## src/rtl/spi_reg_ctrl_if.sv

```systemverilog
// spi_reg_ctrl_if: internal register-bus bundle (req/ack handshake).
// master drives req/wr/addr/wdata; slave returns rdata with a one-cycle ack.
interface spi_reg_ctrl_if;
  logic        req;
  logic        wr;
  logic [11:0] addr;
  logic [31:0] wdata;
  logic [31:0] rdata;
  logic        ack;

  modport master (
    output req, wr, addr, wdata,
    input  rdata, ack
  );

  modport slave (
    input  req, wr, addr, wdata,
    output rdata, ack
  );
endinterface

```

## src/rtl/spi_reg_ctrl.sv

```systemverilog
// spi_reg_ctrl: SPI slave, 48-bit frames -> one register-bus access each.
// Ports: clk, nreset, spi_clk/ncs/din in, spi_dout, err_timeout, bus (master).
// Define SPI_REG_CTRL_STATUS_EN to make cmd 10 a status read.
module spi_reg_ctrl #(
  parameter int          SYNC_STAGES   = 2,
  parameter int          ACK_TIMEOUT   = 255,
  parameter logic [31:0] TIMEOUT_RDATA = 32'hFFFFFFFF
) (
  input  logic           clk,
  input  logic           nreset,
  input  logic           spi_clk,
  input  logic           spi_ncs,
  input  logic           spi_din,
  output logic           spi_dout,
  output logic           err_timeout,
  spi_reg_ctrl_if.master bus
);
  typedef enum logic [2:0] {
    IDLE, HDR, RD_REQ, DATA, WR_REQ, DONE
  } state_t;

  localparam int TW = $clog2(ACK_TIMEOUT + 1);
  localparam logic [TW-1:0] TMAX = TW'(ACK_TIMEOUT - 1);

  state_t st, nxt;

  logic [SYNC_STAGES-1:0] sclk_sy, ncs_sy, din_sy;
  logic        sclk, ncs, din;
  logic        sclk_q, ncs_q;
  logic        rise, ncs_fall;
  logic [5:0]  cnt;
  logic        edge16, edge48;
  logic [31:0] sh_in, sh_out;
  logic [1:0]  cmd_q;
  logic [11:0] addr_q;
  logic [31:0] wdata_q;
  logic [TW-1:0] tmr;
  logic        err_q;
  logic        req_on, tmo;
  logic [31:0] hdr_load;

  assign sclk = sclk_sy[SYNC_STAGES-1];
  assign ncs  = ncs_sy[SYNC_STAGES-1];
  assign din  = din_sy[SYNC_STAGES-1];

  // ncs chain resets to 1 so reset release never looks like a frame start
  always_ff @(posedge clk or negedge nreset)
    if (!nreset) begin
      sclk_sy <= '0;
      ncs_sy  <= '1;
      din_sy  <= '0;
      sclk_q  <= 1'b0;
      ncs_q   <= 1'b1;
    end else begin
      sclk_sy <= {sclk_sy[SYNC_STAGES-2:0], spi_clk};
      ncs_sy  <= {ncs_sy[SYNC_STAGES-2:0], spi_ncs};
      din_sy  <= {din_sy[SYNC_STAGES-2:0], spi_din};
      sclk_q  <= sclk;
      ncs_q   <= ncs;
    end

  assign rise     = sclk & ~sclk_q & ~ncs;
  assign ncs_fall = ~ncs & ncs_q;
  assign edge16   = rise && (cnt == 6'd15);
  assign edge48   = rise && (cnt == 6'd47);

  always_ff @(posedge clk or negedge nreset)
    if (!nreset)               cnt <= '0;
    else if (ncs || ncs_fall)  cnt <= '0;
    else if (rise)             cnt <= cnt + 6'd1;

  assign req_on = (st == RD_REQ) || (st == WR_REQ);
  assign tmo    = req_on && !bus.ack && (tmr == TMAX);

  always_ff @(posedge clk or negedge nreset)
    if (!nreset) st <= IDLE;
    else         st <= nxt;

  // on the 16th edge sh_in[14:13] is cmd, [12:1] addr, [0] and din pad
  always_comb begin
    nxt = st;
    unique case (st)
      IDLE:   if (!ncs) nxt = HDR;
      HDR:
        if (ncs)
          nxt = IDLE;
        else if (edge16)
          nxt = (sh_in[14:13] == 2'b00) ? RD_REQ : DATA;
      RD_REQ: if (bus.ack || tmo) nxt = ncs ? DONE : DATA;
      DATA:
        if (ncs)
          nxt = IDLE;
        else if (edge48)
          nxt = (cmd_q == 2'b01) ? WR_REQ : DONE;
      WR_REQ: if (bus.ack || tmo) nxt = DONE;
      DONE:   if (ncs) nxt = IDLE;
      default: nxt = IDLE;
    endcase
  end

  assign bus.req     = req_on;
  assign bus.wr      = (st == WR_REQ);
  assign bus.addr    = addr_q;
  assign bus.wdata   = wdata_q;
  assign spi_dout    = (st == DATA) & sh_out[31];
  assign err_timeout = err_q;

`ifdef SPI_REG_CTRL_STATUS_EN
  logic [7:0] frm_cnt, tmo_cnt;

  always_ff @(posedge clk or negedge nreset)
    if (!nreset) begin
      frm_cnt <= '0;
      tmo_cnt <= '0;
    end else begin
      if (st == DATA && edge48 && frm_cnt != 8'hFF)
        frm_cnt <= frm_cnt + 8'd1;
      if (tmo && tmo_cnt != 8'hFF)
        tmo_cnt <= tmo_cnt + 8'd1;
    end

  assign hdr_load = (sh_in[14:13] == 2'b10) ?
                    {16'h0, frm_cnt, tmo_cnt} : '0;
`else
  assign hdr_load = '0;
`endif

  always_ff @(posedge clk or negedge nreset)
    if (!nreset) begin
      sh_in   <= '0;
      sh_out  <= '0;
      cmd_q   <= '0;
      addr_q  <= '0;
      wdata_q <= '0;
      tmr     <= '0;
      err_q   <= 1'b0;
    end else begin
      if (rise) sh_in <= {sh_in[30:0], din};
      tmr <= req_on ? tmr + TW'(1) : '0;
      if (st == HDR && edge16) begin
        cmd_q  <= sh_in[14:13];
        addr_q <= sh_in[12:1];
        sh_out <= hdr_load;
      end
      if (st == RD_REQ) begin
        if (bus.ack)  sh_out <= bus.rdata;
        else if (tmo) sh_out <= TIMEOUT_RDATA;
      end
      if (st == DATA && rise)
        sh_out <= {sh_out[30:0], 1'b0};
      if (st == DATA && edge48)
        wdata_q <= {sh_in[30:0], din};
      if (tmo)
        err_q <= 1'b1;
      else if (st == IDLE && !ncs)
        err_q <= 1'b0;
    end
endmodule

```

## src/flat_wrapper.sv

```systemverilog
// flat-port wrapper written by rule: the top's interface ports become plain ports
module spi_reg_ctrl_flat 
#(
  parameter int          SYNC_STAGES   = 2,
  parameter int          ACK_TIMEOUT   = 255,
  parameter logic [31:0] TIMEOUT_RDATA = 32'hFFFFFFFF
)
  (clk, nreset, spi_clk, spi_ncs, spi_din, spi_dout, err_timeout, bus_req, bus_wr, bus_addr, bus_wdata, bus_rdata, bus_ack);
  spi_reg_ctrl_if bus_i ();
  input  logic clk;
  input  logic nreset;
  input  logic spi_clk;
  input  logic spi_ncs;
  input  logic spi_din;
  output logic spi_dout;
  output logic err_timeout;
  output wire logic [$bits(bus_i.req)-1:0] bus_req;
  output wire logic [$bits(bus_i.wr)-1:0] bus_wr;
  output wire logic [$bits(bus_i.addr)-1:0] bus_addr;
  output wire logic [$bits(bus_i.wdata)-1:0] bus_wdata;
  input wire logic [$bits(bus_i.rdata)-1:0] bus_rdata;
  input wire logic [$bits(bus_i.ack)-1:0] bus_ack;
  assign bus_req = bus_i.req;
  assign bus_wr = bus_i.wr;
  assign bus_addr = bus_i.addr;
  assign bus_wdata = bus_i.wdata;
  assign bus_i.rdata = bus_rdata;
  assign bus_i.ack = bus_ack;
  spi_reg_ctrl #(.SYNC_STAGES(SYNC_STAGES), .ACK_TIMEOUT(ACK_TIMEOUT), .TIMEOUT_RDATA(TIMEOUT_RDATA)) u_core (.clk(clk), .nreset(nreset), .spi_clk(spi_clk), .spi_ncs(spi_ncs), .spi_din(spi_din), .spi_dout(spi_dout), .err_timeout(err_timeout), .bus(bus_i));
endmodule
```

## config.mk

```make
export PLATFORM = ihp-sg13g2
export DESIGN_NAME = spi_reg_ctrl_flat
export DESIGN_NICKNAME = d
export VERILOG_FILES = /design/src/rtl/spi_reg_ctrl_if.sv /design/src/rtl/spi_reg_ctrl.sv /design/src/flat_wrapper.sv
export SDC_FILE = /design/constraint.sdc
export NUM_CORES = 1
export LEC_CHECK = 0
export ABC_AREA = 1
export BUFFER_PORTS_ARGS = -buffer_cell sg13g2_buf_2
export CAP_MARGIN = 40
export CORE_UTILIZATION = 52
export CTS_CLUSTER_DIAMETER = 100
export DETAILED_ROUTE_END_ITERATION = 8
export PLACE_DENSITY = 0.78
export REMOVE_ABC_BUFFERS = 1
export SLEW_MARGIN = 25
export SYNTH_ARGS = -nofsm -noshare
export SYNTH_HDL_FRONTEND = slang
export SYNTH_SLANG_ARGS = --single-unit
```

## constraint.sdc

```tcl
create_clock -name clk -period 1.2 [get_ports clk]
set_clock_uncertainty 0.2 [all_clocks]
set_input_delay 0.06 -clock clk [delete_from_list [all_inputs] [get_ports clk]]
set_output_delay 0.06 -clock clk [all_outputs]
set_load 0.005 [all_outputs]
```

After elaboration in Yosys (flattened, before gate mapping)
Index checks and enable logic that the tools add are counted.
- div/mod/pow operators: 0
- shift operators: 0
- multipliers: 0
- $lt $le $gt $ge: 0
- eq/ne operators: 15
- reduce and logical (&&, ||, !) cells: 18
- multiplexer cells: 22
- add/sub/neg operators: 2
- bitwise logic cells: 6
- operators by type and width (kind ; count):
    $mux 32 ; 5
    $mux 3 ; 9
    $pmux 3 s6 ; 1
    $mux 6 ; 2
    $add 8x1->8 const B ; 1
    $eq 8x8->1 const B ; 1
    $logic_and 1x1->1 ; 8
    $mux 8 ; 1
    $add 6x1->6 const B ; 1
    $eq 3x2->1 const B ; 2
    $eq 3x3->1 const B ; 2
    $eq 6x4->1 const B ; 1
    $eq 6x6->1 const B ; 1
    $ne 3x1->1 const B ; 2
    $reduce_and 6->1 ; 1
    $and 1x1->1 ; 4
    $mux 1 ; 4
    $ne 2x1->1 const B ; 2
    $ne 2x2->1 const B ; 2
    $reduce_bool 2->1 ; 2
    $eq 3x1->1 const B ; 1
    $logic_not 3->1 ; 1
    $logic_or 1x1->1 ; 3
    $eq 2x1->1 const B ; 1
    3 further kinds ; 5
- latch bits: 0
- input port bits: 38
- memory bits (writable): 0
- memories kept: 0
- bits in read-only memories: 0
- register bits after elaboration: 135
- output and inout bits: 48

Depth between registers and ports, before layout
Gate-level depths: netlist of run 1.
- word-level depth: 10
- depth in mapped cells: 12
- gate-level depth less buffers: 10

Least setup slack after synthesis of run 1
OpenSTA, ideal clock, no wires.
- kind: register -> register
- start: register u_core.sclk_sy[1]
- end: register u_core.sh_out[3]
- setup time: 0.118 ns
- path buffers: 3
- arrival: 0.926 ns
- path slack: -0.044 ns
- cell stages (with the launch flop): 12
- period minus slack after synthesis: 1.244 ns
- required time: 0.882 ns
- path through: dfrbpq_1 nand2_2 nor2b_2 buf_8 nand3_1 nand2b_1 buf_4 buf_8 nand2_1 nand2_1 nand2_2 nand2_2
- longest elaborated chain between the ends: 9
- elaborated cells between the ends (all ways): 10
- classes of those cells: mux (5); bitwise (2); reduce/logical (3)
- RTL lines (element ; line ; RTL):
    from (decl) ; spi_reg_ctrl.sv:27 ; logic [SYNC_STAGES-1:0] sclk_sy, ncs_sy, din_sy;
    from (signal assigned) ; spi_reg_ctrl.sv:55 ; sclk_sy <= {sclk_sy[SYNC_STAGES-2:0], spi_clk};
    $and 1x1->1 (*) (2 in a row) ; spi_reg_ctrl.sv:62 ; assign rise = sclk & ~sclk_q & ~ncs;
    $logic_and 1x1->1 ; spi_reg_ctrl.sv:64 ; assign edge16 = rise && (cnt == 6'd15);
    $logic_and 1x1->1 ; spi_reg_ctrl.sv:140 ; if (st == HDR && edge16) begin
    $mux 32 ; spi_reg_ctrl.sv:140 ;
    $mux 32 ; spi_reg_ctrl.sv:147 ; else if (tmo) sh_out <= TIMEOUT_RDATA;
    $mux 32 ; spi_reg_ctrl.sv:146 ; if (bus.ack) sh_out <= bus.rdata;
    $mux 32 ; spi_reg_ctrl.sv:145 ; if (st == RD_REQ) begin
    $mux 32 (*) ; spi_reg_ctrl.sv:149 ; if (st == DATA && rise)
    to (signal assigned) ; spi_reg_ctrl.sv:143 ; sh_out <= hdr_load;
    to (signal assigned) ; spi_reg_ctrl.sv:146 ;
    to (signal assigned) ; spi_reg_ctrl.sv:150 ; sh_out <= {sh_out[30:0], 1'b0};
    to (decl) ; spi_reg_ctrl.sv:33 ; logic [31:0] sh_in, sh_out;
Mark *: on every way between the ends. The rest lies on a longest branch, timed or not.
A chain may end at the register's enable or synchronous reset.

Final worst setup path of run 1
- start: register u_core.cnt[4]
- end: register u_core.addr_q[10] (netlist: u_core.bus.addr[10])
- longest elaborated chain between the ends: 3
- RTL lines (element ; line ; RTL):
    from (decl) ; spi_reg_ctrl.sv:31 ; logic [5:0] cnt;
    from (signal assigned) ; spi_reg_ctrl.sv:70 ; else if (rise) cnt <= cnt + 6'd1;
    $eq 6x4->1 ; spi_reg_ctrl.sv:64 ;
    $logic_and 1x1->1 ; spi_reg_ctrl.sv:64 ;
    $logic_and 1x1->1 ; spi_reg_ctrl.sv:140 ;
    to (signal assigned) ; spi_reg_ctrl.sv:142 ; addr_q <= sh_in[12:1];
    to (decl) ; spi_reg_ctrl.sv:35 ; logic [11:0] addr_q;
Every way passes these cells.

==> results of run 1 <==
[metrics by stage]
| stage | cells | hold WS [ns] | power, mW |
|---|---|---|---|
| floorplan | 657 | -0.108 | 8.07 |
| global placement | 871 | -0.0465 | 8.56 |
| detailed placement | 871 | -0.0462 | 8.66 |
| CTS | 979 | 0.0819 | 14.5 |
| global route | 995 | 0.0894 | 15.3 |
| finish | 995 | 0.0874 | 14.9 |
[layout make-up]
type,instances,area (sq um)
clock buffers,49,1500
multi-input cells,439,3930
flip-flops and latches,135,6620
fillers,761,5010
repair buffers,282,3450
clock inverters,7,38.1
inverters,83,472
[sequential cells by signal (all words and copies together), names as in the netlist]
| signal | count |
|---|---|
| u_core.bus.wdata | 32 |
| u_core.sh_out | 32 |
| u_core.sh_in | 31 |
| u_core.bus.addr | 12 |
| u_core.tmr | 8 |
| u_core.cnt | 6 |
| u_core.st | 3 |
| u_core.cmd_q | 2 |
| u_core.din_sy | 2 |
| u_core.ncs_sy | 2 |
| u_core.sclk_sy | 2 |
| u_core.err_timeout | 1 |
| u_core.ncs_q | 1 |
| u_core.sclk_q | 1 |
[logic make-up (layout without fill, tap and decap cells)]
logic type,Yosys count,in the layout,share of synthesized area [%]
AO/OA/AOI/OAI,120,120,9.73
flip-flops,135,135,58.8
multiplexers,2,2,0.323
AND/OR/NAND/NOR,317,317,22.5
buffers and inverters,119,421,8.65
[repair_timing]
action	4_1_cts	5_1_grt
gates resized for setup	62	97
hold buffers	43	0
pin swaps	6	10
setup endpoints to repair	110	110
setup buffers	10	20
hold endpoints to repair	70	0
[worst max-delay path, stage by stage, from the launching register on]
cell and delay, ns:
dfrbpq_1 0.18, inv_1 0.06, nand2_2 0.06, nor2_1 0.07
nand3_1 0.09, nand2b_2 0.15, buf_2 0.11, buf_16 0.09
buf_16 0.08, o21ai_1 0.17
[cells in the final DEF (no fill, tap or decap), types with 5 or more instances in the layout]
master / count
inv_2: 5
buf_4: 11
nand2_2: 93
a21oi_1: 37
nor2_1: 19
nor2_2: 7
nand3_1: 8
buf_8: 61
nor3_2: 5
o21ai_1: 79
nor3_1: 9
buf_1: 75
buf_16: 23
buf_2: 118
nand2_1: 162
inv_1: 83
dfrbpq_1: 131
dlygate4sd3_1: 43
[power groups by stage]
stage | registers (mW) | clock network [mW] | logic (mW)
after floorplan | 7.11 | 0 | 0.954
after global placement | 7.16 | 0 | 1.40
after detailed placement | 7.18 | 0 | 1.48
after CTS | 7.14 | 5.63 | 1.70
after global routing | 7.23 | 5.89 | 2.22
final | 7.18 | 5.64 | 2.02
[final timing paths]
path,start,to,slack (ns),cells past startpoint
hold / removal,u_core.sh_in[4],u_core.sh_in[5],0.09,2
min in group asynchronous,nreset,u_core.sh_out[31],0.20,3
max in group asynchronous,nreset,u_core.sh_out[16],0.24,4
setup reg to reg,u_core.cnt[4],u_core.bus.addr[10],-0.20,9
setup / recovery,u_core.cnt[4],u_core.bus.addr[10],-0.20,9
hold reg to reg,u_core.sh_in[4],u_core.sh_in[5],0.09,2
[per-layer routing]
layer   vias up  GRT usage [%]
Metal2     2637           25.5
Metal3      251           12.4
Metal1     2883              -
Metal5        -              0
Metal4        0          0.826
==> impl_results.md, run 1 <==
* Most common cell in the synthesized netlist: nand2_1
* CORE AREA at roughly 21000 sq um
* Worst Hold Class: reg -> reg
* Antenna-violating nets left at 0
* Seq/Total Area, Yosys at 58.8%
* Die Height at approximately 180 microns
* Layout cell share with drive strength beyond 1 at 33.9%
* PnR worst setup slack at -0.197 ns
* Max FO, Critical Path at 8
* CTS buffer count at 49
* Max Freq at around 720 MHz
* Nets at 1028
* Grt total ovfl at 0
* Initial DRC count at between 400 and 500
* Hold Violations, Final at 0
* Final period utilization at 116%
* Fin util at approximately 76%
* P_leak at 487 nW
* Total die area at roughly 33000 sq um
* Critical path type: reg -> reg
* First-pass GRT wire length at ~36000 microns
* Synth cell count leaders: 220 x nand2_1, 135 x dfrbpq_1, 81 x inv_1
* Critical path launch point type: flip-flop
* GP Congestion at between 0.5 and 0.6
* Metal4 Wirelength at ~1900 microns
* Yosys top cell area share at around three fifths
* Area leader, netlist: dfrbpq_1
* WL final at 24700 microns
* Largest net degree at the start of global routing at 17
* Metal2 WL at ~14000 microns
* Psw at approximately 3 mW
* Mean Syn Cell Area at between 15 and 20 sq um
* Main synth FF type: dfrbpq_1
* Vias per inst at between 5 and 6
* Status: finished, violations left
* Width of the chip at ~180 microns
* CP Data Arrival Time at between 1 and 1.5 ns
* Initial antenna violation count at 0
* Slew Viols, Final at 0
* First-pass DRT Iterations at 5
* Worst Setup End Kind: flip-flop
* Worst VDD drop at approximately 0.024 V
* Max-Cap Viols at 0
* Port bufs at 85
* Post-synthesis sequential element count at about 140
* PwrDens at 927 nW/um^2
* Synth cell types at 24
* Reg power frac at 48.4%
* Tap Cells at 0
* Clock Power Share at between 30% and 40%
* Max-fanout violation count at 1
* TritonCTS clock tree: done
* Drc violations at 0
* Vias at roughly 5800
* Std cell rows at 38
* Required time worst endpoint at 1.21 ns
* Top sig layer: Metal4
* Period minus WS final at around 1.4 ns
* Total track usage at 9.25%
* Clk root buf: buf_8
* Final setup TNS at -9.62 ns
* Netlist Area Pre-Place at between 10000 and 15000 sq um
* Initial cell density of the core at a little over half
* Internal power at 11.8 mW
* Routed length on Metal3 at 8870 microns
* CTS Buffer Depth at 3
* Clk sink count at roughly 140
* RSZ-0062 raised after global routing: yes
* Dpl ws at -0.165 ns
* I/O pins at 86
* Worst-path clk slew at approximately 0.030 ns
* Area Growth Syn to Fin at 42.6%
* DP Area at between 10000 and 15000 sq um
* Top post-synthesis cells by area: dfrbpq_1 59%, nand2_1 14%, o21ai_1 6.4%
* Final Instance Area at around 16000 sq um
* Vias in the first global route at ~5500
* Sw Ratio at 20.3%
* Post-Synthesis Cells at slightly below 700
* Worst slew pin tran at ~0.24 ns
* Wire length per cell at roughly 25 microns
* Slew margin rel. at between 90% and 100%
* Combinational share of power at 13.6%
* Final setup vio count at between 80 and 90
* Violated checks: fanout limit, setup timing
* Antenna cell count at 0
* Yosys warning total at 1
* DP Wirelength at 15000 microns
* Worst-Skew Late Latency at ~0.37 ns
* H-Tree Level Count at 5
Note: power is estimated with default switching activity, not from simulation.
==> inputs of run 2 (changes only) <==
CTS_CLUSTER_DIAMETER = not set   (was 100)
GPL_TIMING_DRIVEN = 0   (was not set)
SLEW_MARGIN = 40   (was 25)
==> run 2 against run 1 <==
- the run still ends with fanout limit, setup timing unresolved
- fmax down 7.7%
- via count rose by 6.3%
- wire length up 17%
- critical path depth increased by 1
- clock power rose by 1%
- sequential power rose by 0.7%
- highest routed layer is now Metal5
- power is 2.4% higher
- register-to-register slack got worse by 0.12 ns
- flip-flop and latch count unchanged
- critical endpoint is now u_core.bus.wdata[14]
- sequential share of layout area down 2.2 points
==> impl_results.md, run 2 (synthesis results as in run 1) <==
* Total die area at approximately 33000 sq um
* Vias in the first global route at about 6000
* Status: finished, violations left
* Vias per inst at just over 6
* Violated checks: fanout limit, setup timing
* PwrDens at about 900 nW/um^2
* WL final at slightly below 30000 microns
* First-pass DRT Iterations at 5
* Worst path slowest cell: dfrbpq_2
* Nets at 1023
* Final period utilization at 126%
* GP Congestion at 0.507
* Final setup vio count at 88
* P_leak at between 400 and 500 nW
* Worst Setup End Kind: flip-flop
* CORE AREA at 21000 sq um
* Final Instance Area at about 17000 sq um
* Hold depth at 0
* Initial DRC count at ~470
* Wire length per cell at approximately 29 microns
* Area Growth Syn to Fin at 50.6%
* Std cell rows at 38
* Total track usage at between 10% and 20%
* Max-fanout violation count at 1
* Critical path launch point type: flip-flop
* Period minus WS final at between 1.5 and 2 ns
* Largest net degree at the start of global routing at 17
* Worst Hold Class: reg -> reg
* Initial cell density of the core at approximately 53%
* Non-filler cells, final at 990
* CTS buffer count at between 40 and 50
* Final setup TNS at -18.68 ns
* Hold Violations, Final at 0
* Vias at between 6000 and 7000
* Reg power frac at 47.5%
* Worst-case reg-to-reg path depth at 10
* CTS Buffer Depth at 3
* Levels on crit path at 10
* Max FO, Critical Path at 5
* Antenna-violating nets left at 0
* Layout cell share with drive strength beyond 1 at a little over two fifths
* Initial antenna violation count at 0
* Reg-to-reg slack, setup at -0.31 ns
* Worst VDD drop at slightly below 0.009 V
* PnR worst setup slack at -0.314 ns
* Slew margin rel. at about nine tenths
* Critical path's top delay family: buffers and inverters
* Worst hold slack at ~0.036 ns
* Max Freq at between 600 and 700 MHz
* Most used cell, CP: buf_8
* Port bufs at 85
* Die Height at between 150 and 200 microns
* Fill cell count at a little under 700
* I/O pins at 86
* Most frequent cells in the layout: 143 x nand2_2, 126 x dfrbpq_1, 112 x nand2_1
* Worst slew pin tran at between 0.2 and 0.3 ns
* Psw at 3.27 mW
* Combinational share of power at approximately 15%
* Dpl ws at -0.821 ns
* Grt total ovfl at 0
* Sw Ratio at 21.5%
* Fin util at about four fifths
* Clock Power Share at between 30% and 40%
* DP Area at around 12000 sq um
* Worst-Skew Late Latency at about 0.37 ns
* Max-Cap Viols at 0
* Antenna cell count at 0
* Buf/Inv on CP at 6
* Required time worst endpoint at around 1.2 ns
* Width of the chip at 182 microns
* Tap Cells at 0
* Drc violations at 0
* Internal power at 11.9 mW
* RSZ-0062 raised after global routing: yes
* First-pass GRT wire length at 40800 microns
* Tot Pwr at between 15 and 20 mW
* Slowest Stage Delay on Critical Path at ~0.19 ns
* Cells after DPL at ~820
* DP Wirelength at about 15000 microns
* TritonCTS clock tree: done
* Commonest non-fill, non-tap cell in the layout: nand2_2
* Clk sink count at between 100 and 150
* Crit-path cells: buf_8, inv_4, nand3_1, nor2_2, nand3_1, buf_2, buf_8, buf_1, buf_8, o21ai_1
* H-Tree Level Count at 5
* Slew Viols, Final at 0
* Critical path type: reg -> reg
* CP Data Arrival Time at 1.54 ns
* Worst-path clk slew at roughly 0.030 ns
* Clk root buf: buf_8
run 2: changes by cell type in the layout (fill, tap and decap cells not counted), sizes merged:
cell,before,now
buf,288,282
dlygate4sd3,43,44
run 2: power groups by stage:
stage               sequential [mW]  combinational, mW  clock, mW
floorplan                      7.11              0.954          0
global placement               7.18               1.21          0
detailed placement             7.17               1.34          0
CTS                            7.19               1.87       5.65
global route                   7.27               2.45       5.92
finish                         7.23               2.28       5.70
run 2: layout make-up:
type	instances	area, sq um	share of cell area, %
clock buffer	49	1500	8.88
inverter	83	483	2.85
multi-input combinational	439	4190	24.8
clock inverter	7	38.1	0.225
sequential	135	6630	39.2
timing repair buffer	277	4080	24.1
run 2: what timing repair did:
item                                   in CTS  in global routing
hold buffers                               44                  0
pin swaps                                  43                 30
setup endpoints to repair                 109                134
setup buffers                              70                 26
endpoints found under the hold margin      45                  0
resized for setup                         245                110
run 2: worst register-to-register path, stage delays in order, from the launching register on:
cell and delay, ns:
dfrbpq_2 0.19, buf_8 0.08, inv_4 0.02, nand3_1 0.15, nor2_2 0.09, nand3_1 0.14
buf_2 0.14, buf_8 0.09, buf_1 0.09, buf_8 0.09, o21ai_1 0.10
run 2: per-layer routing:
metal / up-vias / GRT usage (%) / wire (microns)
Metal1: 2869 / - / -
Metal2: 2950 / 30.4 / 16800
Metal3: 306 / 13.5 / 10300
Metal4: 8 / 0.515 / 1790
Metal5: - / 0 / 23
run 2: path summary, 6_finish.rpt:
kind,start,to
min reg2reg,u_core.sclk_sy[1],u_core.sclk_q
max,u_core.st[2],u_core.bus.wdata[14]
min in group asynchronous,nreset,u_core.sh_in[17]
max in group asynchronous,nreset,u_core.sh_out[19]
min,u_core.sclk_sy[1],u_core.sclk_q
max reg2reg,u_core.st[2],u_core.bus.wdata[14]
